==> src/rtl/muldiv_unit.sv <==
// Iterative RV32M multiply/divide unit.
// Shift-add multiply, restoring divide, W iterations per operation.
module muldiv_unit #(
    parameter int W = 32
) (
    input  logic         clk,
    input  logic         rst_n,
    input  logic         start,
    input  logic [2:0]   op,
    input  logic [W-1:0] N1,
    input  logic [W-1:0] N2,
    input  logic         abort,
    output logic         ready,
    output logic         busy,
    output logic         result_valid,
    output logic [W-1:0] out,
    output logic         flag
);
    localparam int CW = $clog2(W);

    typedef enum logic [1:0] {IDLE, CALC, DONE} state_t;

    state_t          r_state;
    logic [CW-1:0]   r_cnt;
    logic [2:0]      r_op;
    logic            r_neg1;
    logic            r_neg2;
    logic [W-1:0]    r_a;
    logic [W-1:0]    r_b;
    logic [W-1:0]    r_hi;
    logic [W-1:0]    r_lo;

    logic            w_s1;
    logic            w_s2;
    logic            w_neg1;
    logic            w_neg2;
    logic [W-1:0]    w_mag1;
    logic [W-1:0]    w_mag2;
    logic            w_dz;
    logic            w_ovf;
    logic [W-1:0]    w_byp;
    logic [W:0]      w_sum;
    logic            w_ge;
    logic [W-1:0]    w_diff;
    logic [W-1:0]    w_hi_n;
    logic [W-1:0]    w_lo_n;
    logic [2*W-1:0]  w_prod;
    logic [W-1:0]    w_quo;
    logic [W-1:0]    w_rem;
    logic [W-1:0]    w_res;

    // Operand sign/magnitude split and divide bypass detection at accept
    always_comb begin
        w_s1   = (op == 3'b001) || (op == 3'b010) ||
                 (op == 3'b100) || (op == 3'b110);
        w_s2   = (op == 3'b001) || (op == 3'b100) ||
                 (op == 3'b110);
        w_neg1 = w_s1 & N1[W-1];
        w_neg2 = w_s2 & N2[W-1];
        w_mag1 = w_neg1 ? (~N1 + W'(1)) : N1;
        w_mag2 = w_neg2 ? (~N2 + W'(1)) : N2;
        w_dz   = op[2] && (N2 == '0);
        w_ovf  = ((op == 3'b100) || (op == 3'b110)) &&
                 (N1 == {1'b1, {(W-1){1'b0}}}) &&
                 (N2 == '1);
        w_byp  = '0;
        if (w_dz)
            w_byp = op[1] ? N1 : '1;
        else if (w_ovf)
            w_byp = op[1] ? '0 : N1;
    end

    // One multiply or divide step on the {hi, lo} pair
    always_comb begin
        w_sum  = {1'b0, r_hi} + (r_lo[0] ? {1'b0, r_a} : '0);
        w_ge   = {r_hi, r_lo[W-1]} >= {1'b0, r_b};
        w_diff = {r_hi[W-2:0], r_lo[W-1]} - r_b;
        w_hi_n = r_hi;
        w_lo_n = r_lo;
        if (r_op[2]) begin
            w_hi_n = w_ge ? w_diff : {r_hi[W-2:0], r_lo[W-1]};
            w_lo_n = {r_lo[W-2:0], w_ge};
        end else begin
            {w_hi_n, w_lo_n} = {w_sum, r_lo[W-1:1]};
        end
    end

    // Sign correction and result select from the final step
    always_comb begin
        w_prod = {w_hi_n, w_lo_n};
        if (r_neg1 ^ r_neg2)
            w_prod = ~w_prod + (2*W)'(1);
        w_quo = (r_neg1 ^ r_neg2) ? (~w_lo_n + W'(1)) : w_lo_n;
        w_rem = r_neg1 ? (~w_hi_n + W'(1)) : w_hi_n;
        unique case (r_op)
            3'b000:                 w_res = w_prod[W-1:0];
            3'b001, 3'b010, 3'b011: w_res = w_prod[2*W-1:W];
            3'b100, 3'b101:         w_res = w_quo;
            default:                w_res = w_rem;
        endcase
    end

    // Control FSM with registered result, flag and valid pulse
    always_ff @(posedge clk or negedge rst_n) begin
        if (!rst_n) begin
            r_state      <= IDLE;
            r_cnt        <= '0;
            r_op         <= '0;
            r_neg1       <= 1'b0;
            r_neg2       <= 1'b0;
            r_a          <= '0;
            r_b          <= '0;
            r_hi         <= '0;
            r_lo         <= '0;
            out          <= '0;
            flag         <= 1'b0;
            result_valid <= 1'b0;
        end else if (abort) begin
            r_state      <= IDLE;
            r_cnt        <= '0;
            flag         <= 1'b0;
            result_valid <= 1'b0;
        end else begin
            unique case (r_state)
                IDLE: begin
                    result_valid <= 1'b0;
                    flag         <= 1'b0;
                    if (start) begin
                        r_cnt  <= '0;
                        r_op   <= op;
                        r_neg1 <= w_neg1;
                        r_neg2 <= w_neg2;
                        r_a    <= w_mag1;
                        r_b    <= w_mag2;
                        r_hi   <= '0;
                        r_lo   <= op[2] ? w_mag1 : w_mag2;
                        if (w_dz || w_ovf) begin
                            r_state      <= DONE;
                            out          <= w_byp;
                            flag         <= 1'b1;
                            result_valid <= 1'b1;
                        end else begin
                            r_state <= CALC;
                        end
                    end
                end
                CALC: begin
                    r_hi <= w_hi_n;
                    r_lo <= w_lo_n;
                    if (r_cnt == CW'(W-1)) begin
                        r_state      <= DONE;
                        r_cnt        <= '0;
                        out          <= w_res;
                        result_valid <= 1'b1;
                    end else begin
                        r_cnt <= r_cnt + CW'(1);
                    end
                end
                default: begin
                    r_state      <= IDLE;
                    flag         <= 1'b0;
                    result_valid <= 1'b0;
                end
            endcase
        end
    end

    assign ready = (r_state == IDLE);
    assign busy  = (r_state == CALC) || (r_state == DONE);

endmodule
==> config.mk <==
export PLATFORM = ihp-sg13g2
export DESIGN_NAME = muldiv_unit
export DESIGN_NICKNAME = d
export VERILOG_FILES = /design/src/rtl/muldiv_unit.sv
export SDC_FILE = /design/constraint.sdc
export NUM_CORES = 1
export LEC_CHECK = 0
export ABC_AREA = 1
export BUFFER_PORTS_ARGS = -buffer_cell sg13g2_buf_2
export CAP_MARGIN = 0
export CORE_MARGIN = 17
export CORE_UTILIZATION = 64
export DETAILED_ROUTE_END_ITERATION = 12
export HOLD_SLACK_MARGIN = 0.05
export PLACE_DENSITY = 0.82
export SLEW_MARGIN = 20
export SYNTH_ARGS = -nofsm -noshare
export SYNTH_HDL_FRONTEND = slang
export SYNTH_SLANG_ARGS = --single-unit
==> constraint.sdc <==
create_clock -name clk -period 3.7 [get_ports clk]
set_input_delay 0.185 -clock clk [delete_from_list [all_inputs] [get_ports clk]]
set_output_delay 0.185 -clock clk [all_outputs]
set_load 0.005 [all_outputs]
# Word level (Yosys, flattened, before mapping)
# Cells that the tools add are included.
[op_classes]
n_mux = 39
n_eq_ne = 20
reduce_logical = 23
n_bitwise = 9
add_sub_neg = 8
magnitude_cmp = 1
[op_table]
columns = ["cell", "n"]
rows = [
  ["32-bit two-way mux", 18],
  ["32-bit one-hot mux with 2 select lines", 3],
  ["32-bit by 1-bit adder with 32-bit output (second input constant)", 4],
  ["32-bit NOT", 4],
  ["32-bit one-hot mux with 3 select lines", 1],
  ["64-bit by 1-bit adder with 64-bit output (second input constant)", 1],
  ["32-bit equality test (second input constant)", 2],
  ["64-bit two-way mux", 1],
  ["64-bit NOT", 1],
  ["32-bit by 32-bit adder with 33-bit output", 1],
  ["33-bit by 32-bit greater-or-equal comparator with 1-bit output", 1],
  ["32-bit logical NOT", 1],
  ["32-bit subtractor", 1],
  ["5-bit two-way mux", 3],
  ["3-bit equality test (second input constant)", 4],
  ["5-bit one-hot mux with 2 select lines", 1],
  ["3-bit by 2-bit equality test with 1-bit output (second input constant)", 3],
  ["1-bit logical OR", 8],
  ["2-bit two-way mux", 4],
  ["3-bit by 1-bit equality test with 1-bit output (second input constant)", 2],
  ["2-bit != test (second input constant)", 3],
  ["3-bit != test (second input constant)", 2],
  ["3-bit AND reduction", 2],
  ["5-bit by 1-bit adder with 5-bit output (second input constant)", 1],
  ["other kinds (19)", 28],
]
[totals]
word_cells = 112
out_inout_bits = 36
input_bits = 71
regBits = 174

# Depth between registers and ports, before layout
# Gate-level depths: netlist of run 1.
[logic_depth]
word_depth = 9
mapped_depth = 52
depth_no_buf = 49

# Worst setup path after synthesis of run 1
# No wires, ideal clock.
[synth_path]
kind = "register -> register"
from = "reg r_b[0]"
to = "reg out[29]"
setup_time_ps = 117
required_time_ps = 3583
path_stages_with_launch = 50
path_buffers = 3
path_slack_ps = 406
arrival_ps = 3177
period_less_slack_ps = 3294
path_cell_list = "dfrbpq_1 inv_2 nor2_2 o21ai_1 nand2_2 nand2_1 nand2_2 nand2_2 nand3_1 nand2_1 nand3_1 nand2_2 nand3_1 nand2_2 nand2_2 nand2_2 nand2_2 nand2_2 [... 14 more ...] buf_8 buf_16 buf_8 nand2_2 nand3_1 nand2_2 nor2_1 inv_1 nor3_2 nand3_1 nand2b_2 nand2_1 nand2_1 xnor2_1 nand2_1 nand2_2 nand2_2 nand2_2"
[synth_via]
elab_chain_cells = 9
word_cells_on_any_way = 17
cone_classes = "4 x add/sub; 1 x order compare; 9 x mux; 3 x bitwise"
[synth_rtl]
columns = ["element", "line", "source"]
rows = [
  ["start, declared", "29", "logic [W-1:0] r_b;"],
  ["start signal, assigned", "134", "r_b <= w_mag2;"],
  ["32-bit subtractor or 33-bit by 32-bit greater-or-equal comparator with 1-bit output (tied branches)", "77, 76", ""],
  ["32-bit two-way mux", "81", "w_hi_n = w_ge ? w_diff : {r_hi[W-2:0], r_lo[W-1]};"],
  ["32-bit two-way mux", "80", "if (r_op[2]) begin"],
  ["64-bit NOT or 32-bit NOT (tied branches)", "92, 94", ""],
  ["64-bit by 1-bit adder with 64-bit output or 32-bit by 1-bit adder with 32-bit output (tied branches)", "92, 94", ""],
  ["64-bit two-way mux or 32-bit two-way mux (tied branches)", "91, 94", ""],
  ["32-bit one-hot mux with 3 select lines *", "95", "unique case (r_op)"],
  ["32-bit two-way mux *", "150", "if (r_cnt == CW'(W-1)) begin"],
  ["32-bit one-hot mux with 2 select lines *", "124", "unique case (r_state)"],
  ["end signal, assigned", "139", "out <= w_byp;"],
  ["end signal, assigned", "153", "out <= w_res;"],
  ["end, declared", "16", "output logic [W-1:0] out,"],
]
# Every way passes the cells marked *; elsewhere a longest branch is shown, timed or not. The select of a mux whose other input is x is not followed.
# A chain may end at the register's enable or synchronous reset.

# Worst setup path in the final report of run 1
[layout_path]
from = "reg r_lo[0]"
to = "reg out[31]"
[layout_via]
elab_chain_cells = 9
word_cells_on_any_way = 16
cone_classes = "4 x add/sub; 9 x mux; 3 x bitwise"
[layout_rtl]
columns = ["element", "line", "source"]
rows = [
  ["start, declared", "31", "logic [W-1:0] r_lo;"],
  ["start signal, assigned", "136", "r_lo <= op[2] ? w_mag1 : w_mag2;"],
  ["start signal, assigned", "149", "r_lo <= w_lo_n;"],
  ["32-bit two-way mux", "75", "w_sum = {1'b0, r_hi} + (r_lo[0] ? {1'b0, r_a} : '0);"],
  ["32-bit by 32-bit adder with 33-bit output", "75", ""],
  ["32-bit two-way mux", "80", ""],
  ["64-bit NOT (tied with other cells)", "92", "w_prod = ~w_prod + (2*W)'(1);"],
  ["64-bit by 1-bit adder with 64-bit output (tied with other cells)", "92", ""],
  ["64-bit two-way mux (tied with other cells)", "91", "if (r_neg1 ^ r_neg2)"],
  ["32-bit one-hot mux with 3 select lines *", "95", ""],
  ["32-bit two-way mux *", "150", ""],
  ["32-bit one-hot mux with 2 select lines *", "124", ""],
]
# Marks and branches as above.

==> key figures, run 1 <==
Timing
  • Setup slack of the critical path after layout: -0.332 ns
  • Final Max Tran Viols: 0
  • Maximum clock skew at final layout: 0.0144 ns
  • Hold Vio Cnt, Final: 0
  • Final cycle utilization of the critical path: 1.09
  • Max transition margin: 0.801
  • Unrepaired setup endpoints after global routing: true
  • Count of endpoints failing setup in the final report: 30
  • Maximum clock rate: between 200 and 250 MHz
  • Minimum clock period after layout: 4.03 ns
  • Number of max-fanout violations in the final report: 1
  • Measured slew at the worst slew-check pin: 0.499 ns

Critical path
  • CP bufs+invs: 3
  • Reg-to-reg setup timing slack: -0.33 ns
  • Slowest Stage Delay on Critical Path: 0.22 ns
  • Crit end category: flop
  • Kind of cell with the highest combined delay on the critical path: simple AND/OR/NAND/NOR gates
  • Critical R2R Launch: r_lo[0]
  • CP Launch Type: flop
  • Crit-path most repeated cell: nand2_2
  • CP arrival: around 4.3 ns
  • Worst path required time: 3.96 ns
  • Kind of critical path: reg -> reg
  • Maximum fanout encountered on the critical timing path: 7
  • Worst r2r dst: out[31]
  • Slowest library cell on the worst path: dfrbpq_2
  • Number of cells on the worst reg-to-reg path: 41

Worst hold path
  • Endpoint of the worst hold-timing path: r_b[7]
  • Worst hold path type: in -> reg
  • Hold path startpoint: N2[7]
  • Hold Path Cell Cnt: 4

Floorplan
  • Placeable core region: roughly 48,000 um^2
  • Tap cell instance count: 0
  • Die outline width: 255 um
  • Starting Density: 0.647
  • Cell row count: 58
  • Die ar.: 65,100 um^2
  • Number of placed I/O pins: about 110
  • Die boundary height: 255 um

Drt
  • Vias: roughly 21,000
  • Overall routed net length: 92,500 um
  • Remaining antenna violation count after routing: 0
  • Vias per cell: 6.70
  • Average wire length per cell after detail routing: 29.3 um
  • DRC: 0
  • Number of iterations in the first detailed-routing pass: 5
  • Violation count after the first detailed-route iteration: 2,530

Power
  • Max rail drop VDD: 11.5 mV
  • Leak pwr: 1030 nW
  • Power density of the placed cells: 349 nW/um^2

Final layout
  • Share of cells above drive strength 1: 0.207
  • Register cell area after layout: 8540 um^2
  • Area growth syn-to-layout: 16.6%
  • Footprint of the multi-input gates: 18,600 um^2
  • Final core utilization: 0.754
  • Final non-filler cell total: 3,159
  • Ant diodes: 0
  • Post-layout net count: 3,218
  • Layout filler cell count: 2,067

Clocking
  • TritonCTS clock tree: built
  • Cts bufs inserted: 49
  • Depth of the CTS H-tree: 5
  • Cell at the root of the clock tree: buf_8
  • Deepest clock path buffer count: 3
  • Clock slew at the register clock pins of the worst setup and hold paths: 0.03 ns
  • Clk Latency, worst-skew pair: approximately 0.39 ns
  • Sinks on Clock Net: 174

Job
  • Max_cap viols: 0

Logic synthesis
  • Net Count, Synth: 2,614
  • Mapped Avg Cell Area: 12.3 um^2
  • Top post-synthesis cells by count: nand2_1 (437), inv_1 (259), nor2_1 (240), a21oi_1 (224), o21ai_1 (209)
  • Ys flop type: dfrbpq_1
  • Warnings, synthesis: 1
  • Gate Count Post-Synth: 2,543
  • Number of distinct standard cells referenced by the synthesized netlist: 40
  • Cell type contributing the most total cell area after synthesis: dfrbpq_1
  • Mapped Area: 31,300 um^2
  • Number of synthesized register bits: between 150 and 200
  • Cell with the most instances after synthesis: nand2_1
  • Proportion of netlist area held by the largest area contributor: 0.272
  • Seq/Total Area, Yosys: 0.272
  • Biggest area contributors in the synthesized netlist: dfrbpq_1 (27%), nand2_1 (10%), a21oi_1 (6.5%)

Placed design
  • GPL Wtd Cong: 0.594
  • DP Cell Count: a little under 3,000
  • HPWL after detailed placement: roughly 69,000 um
  • Buffers added on ports: ~110

Global route
  • Final global-route overflow total: 0
  • Largest net degree at the start of global routing: 17
  • GRT Max-Usage Layer: Metal2
  • Metal4 track demand over resource in global routing: 0.0345
  • Global-route track usage on Metal2: 0.435
  • Wire length of the first global-routing pass: 135,000 um
  • GR Layer Usage Metal3: 0.258
  • Overall routing resource usage: 0.177
  • Number of global-route vias before repair: 19,000
  • Number of antenna violations at the first check in global routing: 0

Run status
  • Violated checks: max-fanout violations, negative setup slack
  • Result of the run: finished with violations
==> cell usage in the layout (no fill, tap or decap), types with 3 or more instances in the layout <==
cell type and instances:
dlygate4sd3_1 5, nor2b_1 27, nor2_2 95, inv_8 5, or2_1 4, inv_1 268, inv_2 34, buf_8 50
inv_4 10, xor2_1 38, nor2_1 211, nand3_1 137, and3_1 6, xnor2_1 85, a221oi_1 24, mux2_1 23
a21oi_2 51, dfrbpq_2 7, o21ai_1 209, a21o_1 33, nand2b_2 13, nor3_1 43, dfrbpq_1 167, nand2_2 182
a21oi_1 211, buf_1 526, a22oi_1 25, nor4_1 3, nand4_1 15, nand2b_1 50, and2_1 7, nand3b_1 16
nor2b_2 14, nor3_2 15, buf_16 19, buf_4 15, nand2_1 372, buf_2 140
==> cell families (layout without fill, tap and decap cells) <==
family / Yosys count / count (layout) / share of synthesized area
AND/OR/NAND/NOR: 1213 / 1213 / 0.331
AO/OA/AOI/OAI: 553 / 553 / 0.176
buffers and inverters: 457 / 1073 / 0.150
flip-flops: 174 / 174 / 0.272
XOR/XNOR: 123 / 123 / 0.0570
multiplexers: 23 / 23 / 0.0133
==> cell type report <==
| type | count | area share |
|---|---|---|
| clock buffer | 49 | 0.0412 |
| clock inverter | 14 | 0.00209 |
| inverter | 304 | 0.0510 |
| multi-input combinational | 1912 | 0.510 |
| sequential | 174 | 0.234 |
| timing repair buffer | 706 | 0.162 |
==> where the power goes <==
group | switching (mW) | internal (mW)
clock | 0.714 | 1.30
combinational | 4.32 | 2.68
sequential | 0.316 | 3.40
==> worst max-delay path by stage <==
| stage | start | endpoint | slack [ns] | cells after the start |
|---|---|---|---|---|
| 6_report | r_lo[0] | out[31] | -0.33 | 41 |
| 5_1_grt | r_hi[1] | out[20] | -0.54 | 43 |
| 4_1_cts | r_b[1] | out[20] | -0.009 | 48 |
| 3_5_place_dp | N1[1] | out[18] | -0.26 | 44 |
| 3_3_place_gp | N2[1] | out[27] | -0.12 | 47 |
| 2_1_floorplan | r_b[0] | out[29] | 0.41 | 49 |
==> flip-flops by register name (all words and copies together), names as in the netlist <==
| register | flops |
|---|---|
| r_neg1 | 1 |
| r_hi | 32 |
| r_b | 32 |
| flag | 1 |
| r_lo | 32 |
| r_cnt | 5 |
| r_state | 2 |
| r_a | 32 |
| result_valid | 1 |
| r_neg2 | 1 |
| r_op | 3 |
| out | 32 |
==> metal layers <==
layer | wire (um) | part of all wire | up-vias
Metal3 | 37100 | 0.40 | 1996
Metal4 | 15100 | 0.16 | 90
Metal2 | 39300 | 0.42 | 9525
Metal5 | 1040 | 0.011 | -
Metal1 | - | - | 9556
==> tightest hold or removal path, cell delays in order <==
cell	delay, ns
buf_2	0.08
xor2_1	0.11
nand2_1	0.04
o21ai_1	0.04
==> stage by stage <==
stage	total power, mW	cell area, um^2	TNS (ns)	hold WS, ns	setup WS, ns
final	12.7	36500	-5.24	0.118	-0.332
after global routing	13.3	36500	-12.28	0.0869	-0.537
after CTS	11.9	35500	-0.00863	0.0735	-0.00863
after detailed placement	9.63	32700	-7.21	0.275	-0.261
after global placement	9.43	32700	-2.76	0.272	-0.125
after floorplan	8.01	31300	0	0.262	0.406
==> timing repair <==
action,CTS,global route
setup buffers,132,68
endpoints found under the setup margin,27,38
hold buffers,5,0
endpoints found under the hold margin,4,0
pin swaps,22,77
gates resized for setup,35,136
No activity file was read; power rests on OpenSTA's default activity.
==> inputs of run 2 (changes only) <==
CORE_ASPECT_RATIO = 1.2   (was unset)
==> run 2 against run 1 <==
The run still ends with max-fanout violations, negative setup slack unresolved. Routed wire length is 2.4% lower. Largest power group unchanged. Critical endpoint is now out[7]. First-iteration DRC count is 7.4% lower. Sequential power about the same.
==> key figures, run 2 (synthesis gave the netlist of run 1 again) <==
Timing
  • Hold Vio Cnt, Final: 0 (unchanged)
  • Number of max-fanout violations in the final report: 1 (unchanged)
  • Setup slack of the critical path after layout: -0.478 ns (was -0.332 ns)
  • Final Max Tran Viols: 0 (unchanged)
  • Maximum clock rate: 239 MHz (was 248 MHz)
  • Max transition margin: 0.780 (was 0.801)
  • Final cycle utilization of the critical path: 1.13 (was 1.09)
  • Minimum clock period after layout: 4.18 ns (was 4.03 ns)
  • Measured slew at the worst slew-check pin: 0.551 ns (was 0.499 ns)
  • Unrepaired setup endpoints after global routing: true (unchanged)
  • Maximum clock skew at final layout: 0.0104 ns (was 0.0144 ns)
  • Count of endpoints failing setup in the final report: 32 (was 30)

Drt
  • Average wire length per cell after detail routing: 28.5 um (was 29.3 um)
  • Vias per cell: 6.62 (was 6.70)
  • DRC: 0 (unchanged)
  • Overall routed net length: 90,200 um (was 92,500 um)
  • Vias: 21,000 (was 21,200)
  • Violation count after the first detailed-route iteration: 2,343 (was 2,530)
  • Number of iterations in the first detailed-routing pass: 5 (unchanged)
  • Remaining antenna violation count after routing: 0 (unchanged)

Clocking
  • Clock slew at the register clock pins of the worst setup and hold paths: 0.03 ns (about the same)
  • Cts bufs inserted: 49 (unchanged)
  • Sinks on Clock Net: 174 (unchanged)
  • Clk Latency, worst-skew pair: 0.39 ns (about the same)
  • Cell at the root of the clock tree: buf_8 (unchanged)
  • Depth of the CTS H-tree: 5 (unchanged)
  • Deepest clock path buffer count: 3 (unchanged)
  • TritonCTS clock tree: built (unchanged)

Final layout
  • Final non-filler cell area: 36,900 um^2 (was 36,500 um^2)
  • Most common cell after layout, fill and taps aside: buf_1 (unchanged)
  • Layout filler cell count: 2,026 (was 2,067)
  • Ant diodes: 0 (unchanged)
  • Share of cells above drive strength 1: 0.218 (was 0.207)
  • Area growth syn-to-layout: 17.7% (was 16.6%)
  • Post-layout net count: 3,229 (was 3,218)
  • Most frequent cells in the layout: buf_1 (524), nand2_1 (364), inv_1 (264) (was buf_1 (526), nand2_1 (372), inv_1 (268))

Critical path
  • Number of cells on the worst reg-to-reg path: 47 (was 41)
  • Maximum fanout encountered on the critical timing path: 4 (was 7)
  • CP Launch Type: flop (unchanged)
  • Crit-path most repeated cell: buf_1 (was nand2_2)
  • Cell count along the critical path: 47 (was 41)
  • CP arrival: 4.43 ns (was 4.30 ns)
  • Slowest library cell on the worst path: dfrbpq_2 (unchanged)
  • Crit end category: flop (unchanged)
  • Kind of critical path: reg -> reg (unchanged)
  • Slowest Stage Delay on Critical Path: 0.20 ns (was 0.22 ns)
  • CP bufs+invs: 32 (was 3)
  • Worst path required time: 3.95 ns (was 3.96 ns)
  • Kind of cell with the highest combined delay on the critical path: buffers and inverters (was simple AND/OR/NAND/NOR gates)

Floorplan
  • Number of placed I/O pins: 107 (unchanged)
  • Cell row count: 63 (was 58)
  • Die ar.: 65,200 um^2 (was 65,100 um^2)
  • Starting Density: 0.652 (was 0.647)
  • Tap cell instance count: 0 (unchanged)
  • Die outline width: 236 um (was 255 um)
  • Die boundary height: 276 um (was 255 um)
  • Placeable core region: 48,000 um^2 (was 48,400 um^2)

Power
  • Power Internal: 7.61 mW (was 7.38 mW)
  • Fraction of power consumed by combinational cells: 0.563 (was 0.550)
  • Leak pwr: 988 nW (was 1030 nW)
  • Max rail drop VDD: 9.40 mV (was 11.5 mV)
  • Part of the power in the clock network: 0.152 (was 0.158)
  • Switching power of the nets: 5.47 mW (was 5.35 mW)
  • Switching Share: 0.418 (was 0.420)
  • Power density of the placed cells: 355 nW/um^2 (was 349 nW/um^2)
  • Register share of total power: 0.286 (was 0.292)

Placed design
  • Instance area at placement: 32,800 um^2 (was 32,700 um^2)
  • Buffers added on ports: 106 (unchanged)
  • Post-placement setup slack: -0.274 ns (was -0.261 ns)
  • GPL Wtd Cong: 0.603 (was 0.594)
  • HPWL after detailed placement: 65,200 um (was 68,900 um)

Global route
  • Number of antenna violations at the first check in global routing: 0 (unchanged)
  • Overall routing resource usage: 0.171 (was 0.177)
  • Final global-route overflow total: 0 (unchanged)
  • Number of global-route vias before repair: 18,800 (was 19,000)
  • Wire length of the first global-routing pass: 131,000 um (was 135,000 um)
  • Largest net degree at the start of global routing: 17 (unchanged)

Job
  • Max_cap viols: 0 (unchanged)

Run status
  • Violated checks: max-fanout violations, negative setup slack (unchanged)
  • Result of the run: finished with violations (unchanged)

Worst hold path
  • Hold Path Cell Cnt: 4 (unchanged)
  • Worst hold path type: in -> reg (unchanged)
## run 2: worst min-delay path, stage by stage
cell     delay [ns]
buf_2          0.07
xnor2_1        0.10
nand2_1        0.05
o21ai_1        0.04
## run 2: per-layer routing
layer   routed length [um]  track usage  vias to the layer above
Metal1                   -            -                     9577
Metal2               39300        0.424                     9414
Metal3               36400        0.252                     1904
Metal4               13900       0.0271                       99
Metal5                 592     0.000962                        -
## run 2: power groups by stage
stage / Sequential [mW] / Clock (mW) / Combinational (mW)
3_5_place_dp: 3.72 / 0 / 5.76
3_3_place_gp: 3.70 / 0 / 5.57
4_1_cts: 3.71 / 1.95 / 6.38
6_report: 3.74 / 1.98 / 7.36
5_1_grt: 3.77 / 2.06 / 7.85
2_1_floorplan: 3.60 / 0 / 4.41
## run 2: final cells by class
class                           count  area [um^2]  area share
Clock buffer                       49         1500      0.0408
Clock inverter                     14         76.2     0.00207
Inverter                          304         1870      0.0507
Multi-Input combinational cell   1912        18700       0.507
Sequential cell                   174         8530       0.232
Timing Repair Buffer              717         6180       0.168
## run 2: worst paths after layout
kind | to | from | slack, ns
max | out[7] | r_b[0] | -0.48
min | r_b[28] | N2[28] | 0.11
max reg2reg | out[7] | r_b[0] | -0.48
min reg2reg | flag | flag | 0.29
max in group asynchronous | r_b[20] | rst_n | 2.12
min in group asynchronous | out[28] | rst_n | 0.39
## run 2: what timing repair did
item | 4_1_cts | 5_1_grt
setup buffers | 168 | 61
endpoints found under the setup margin | 32 | 41
pin swaps | 51 | 98
hold buffers | 7 | 0
resized for setup | 66 | 153
hold endpoints to repair | 10 | 0
## run 2: metrics by stage
step | std cells | total power [mW] | setup TNS (ns) | util | hold slack [ns]
after floorplan | 2543 | 8.01 | 0 | - | 0.262
after global placement | 2902 | 9.27 | -3.12 | 0.683 | 0.272
final | 3170 | 13.1 | -10.21 | 0.768 | 0.108
after CTS | 3134 | 12.0 | -0.426 | 0.748 | 0.0575
after detailed placement | 2902 | 9.48 | -6.12 | 0.683 | 0.275
after global routing | 3170 | 13.7 | -18.41 | 0.768 | 0.0987
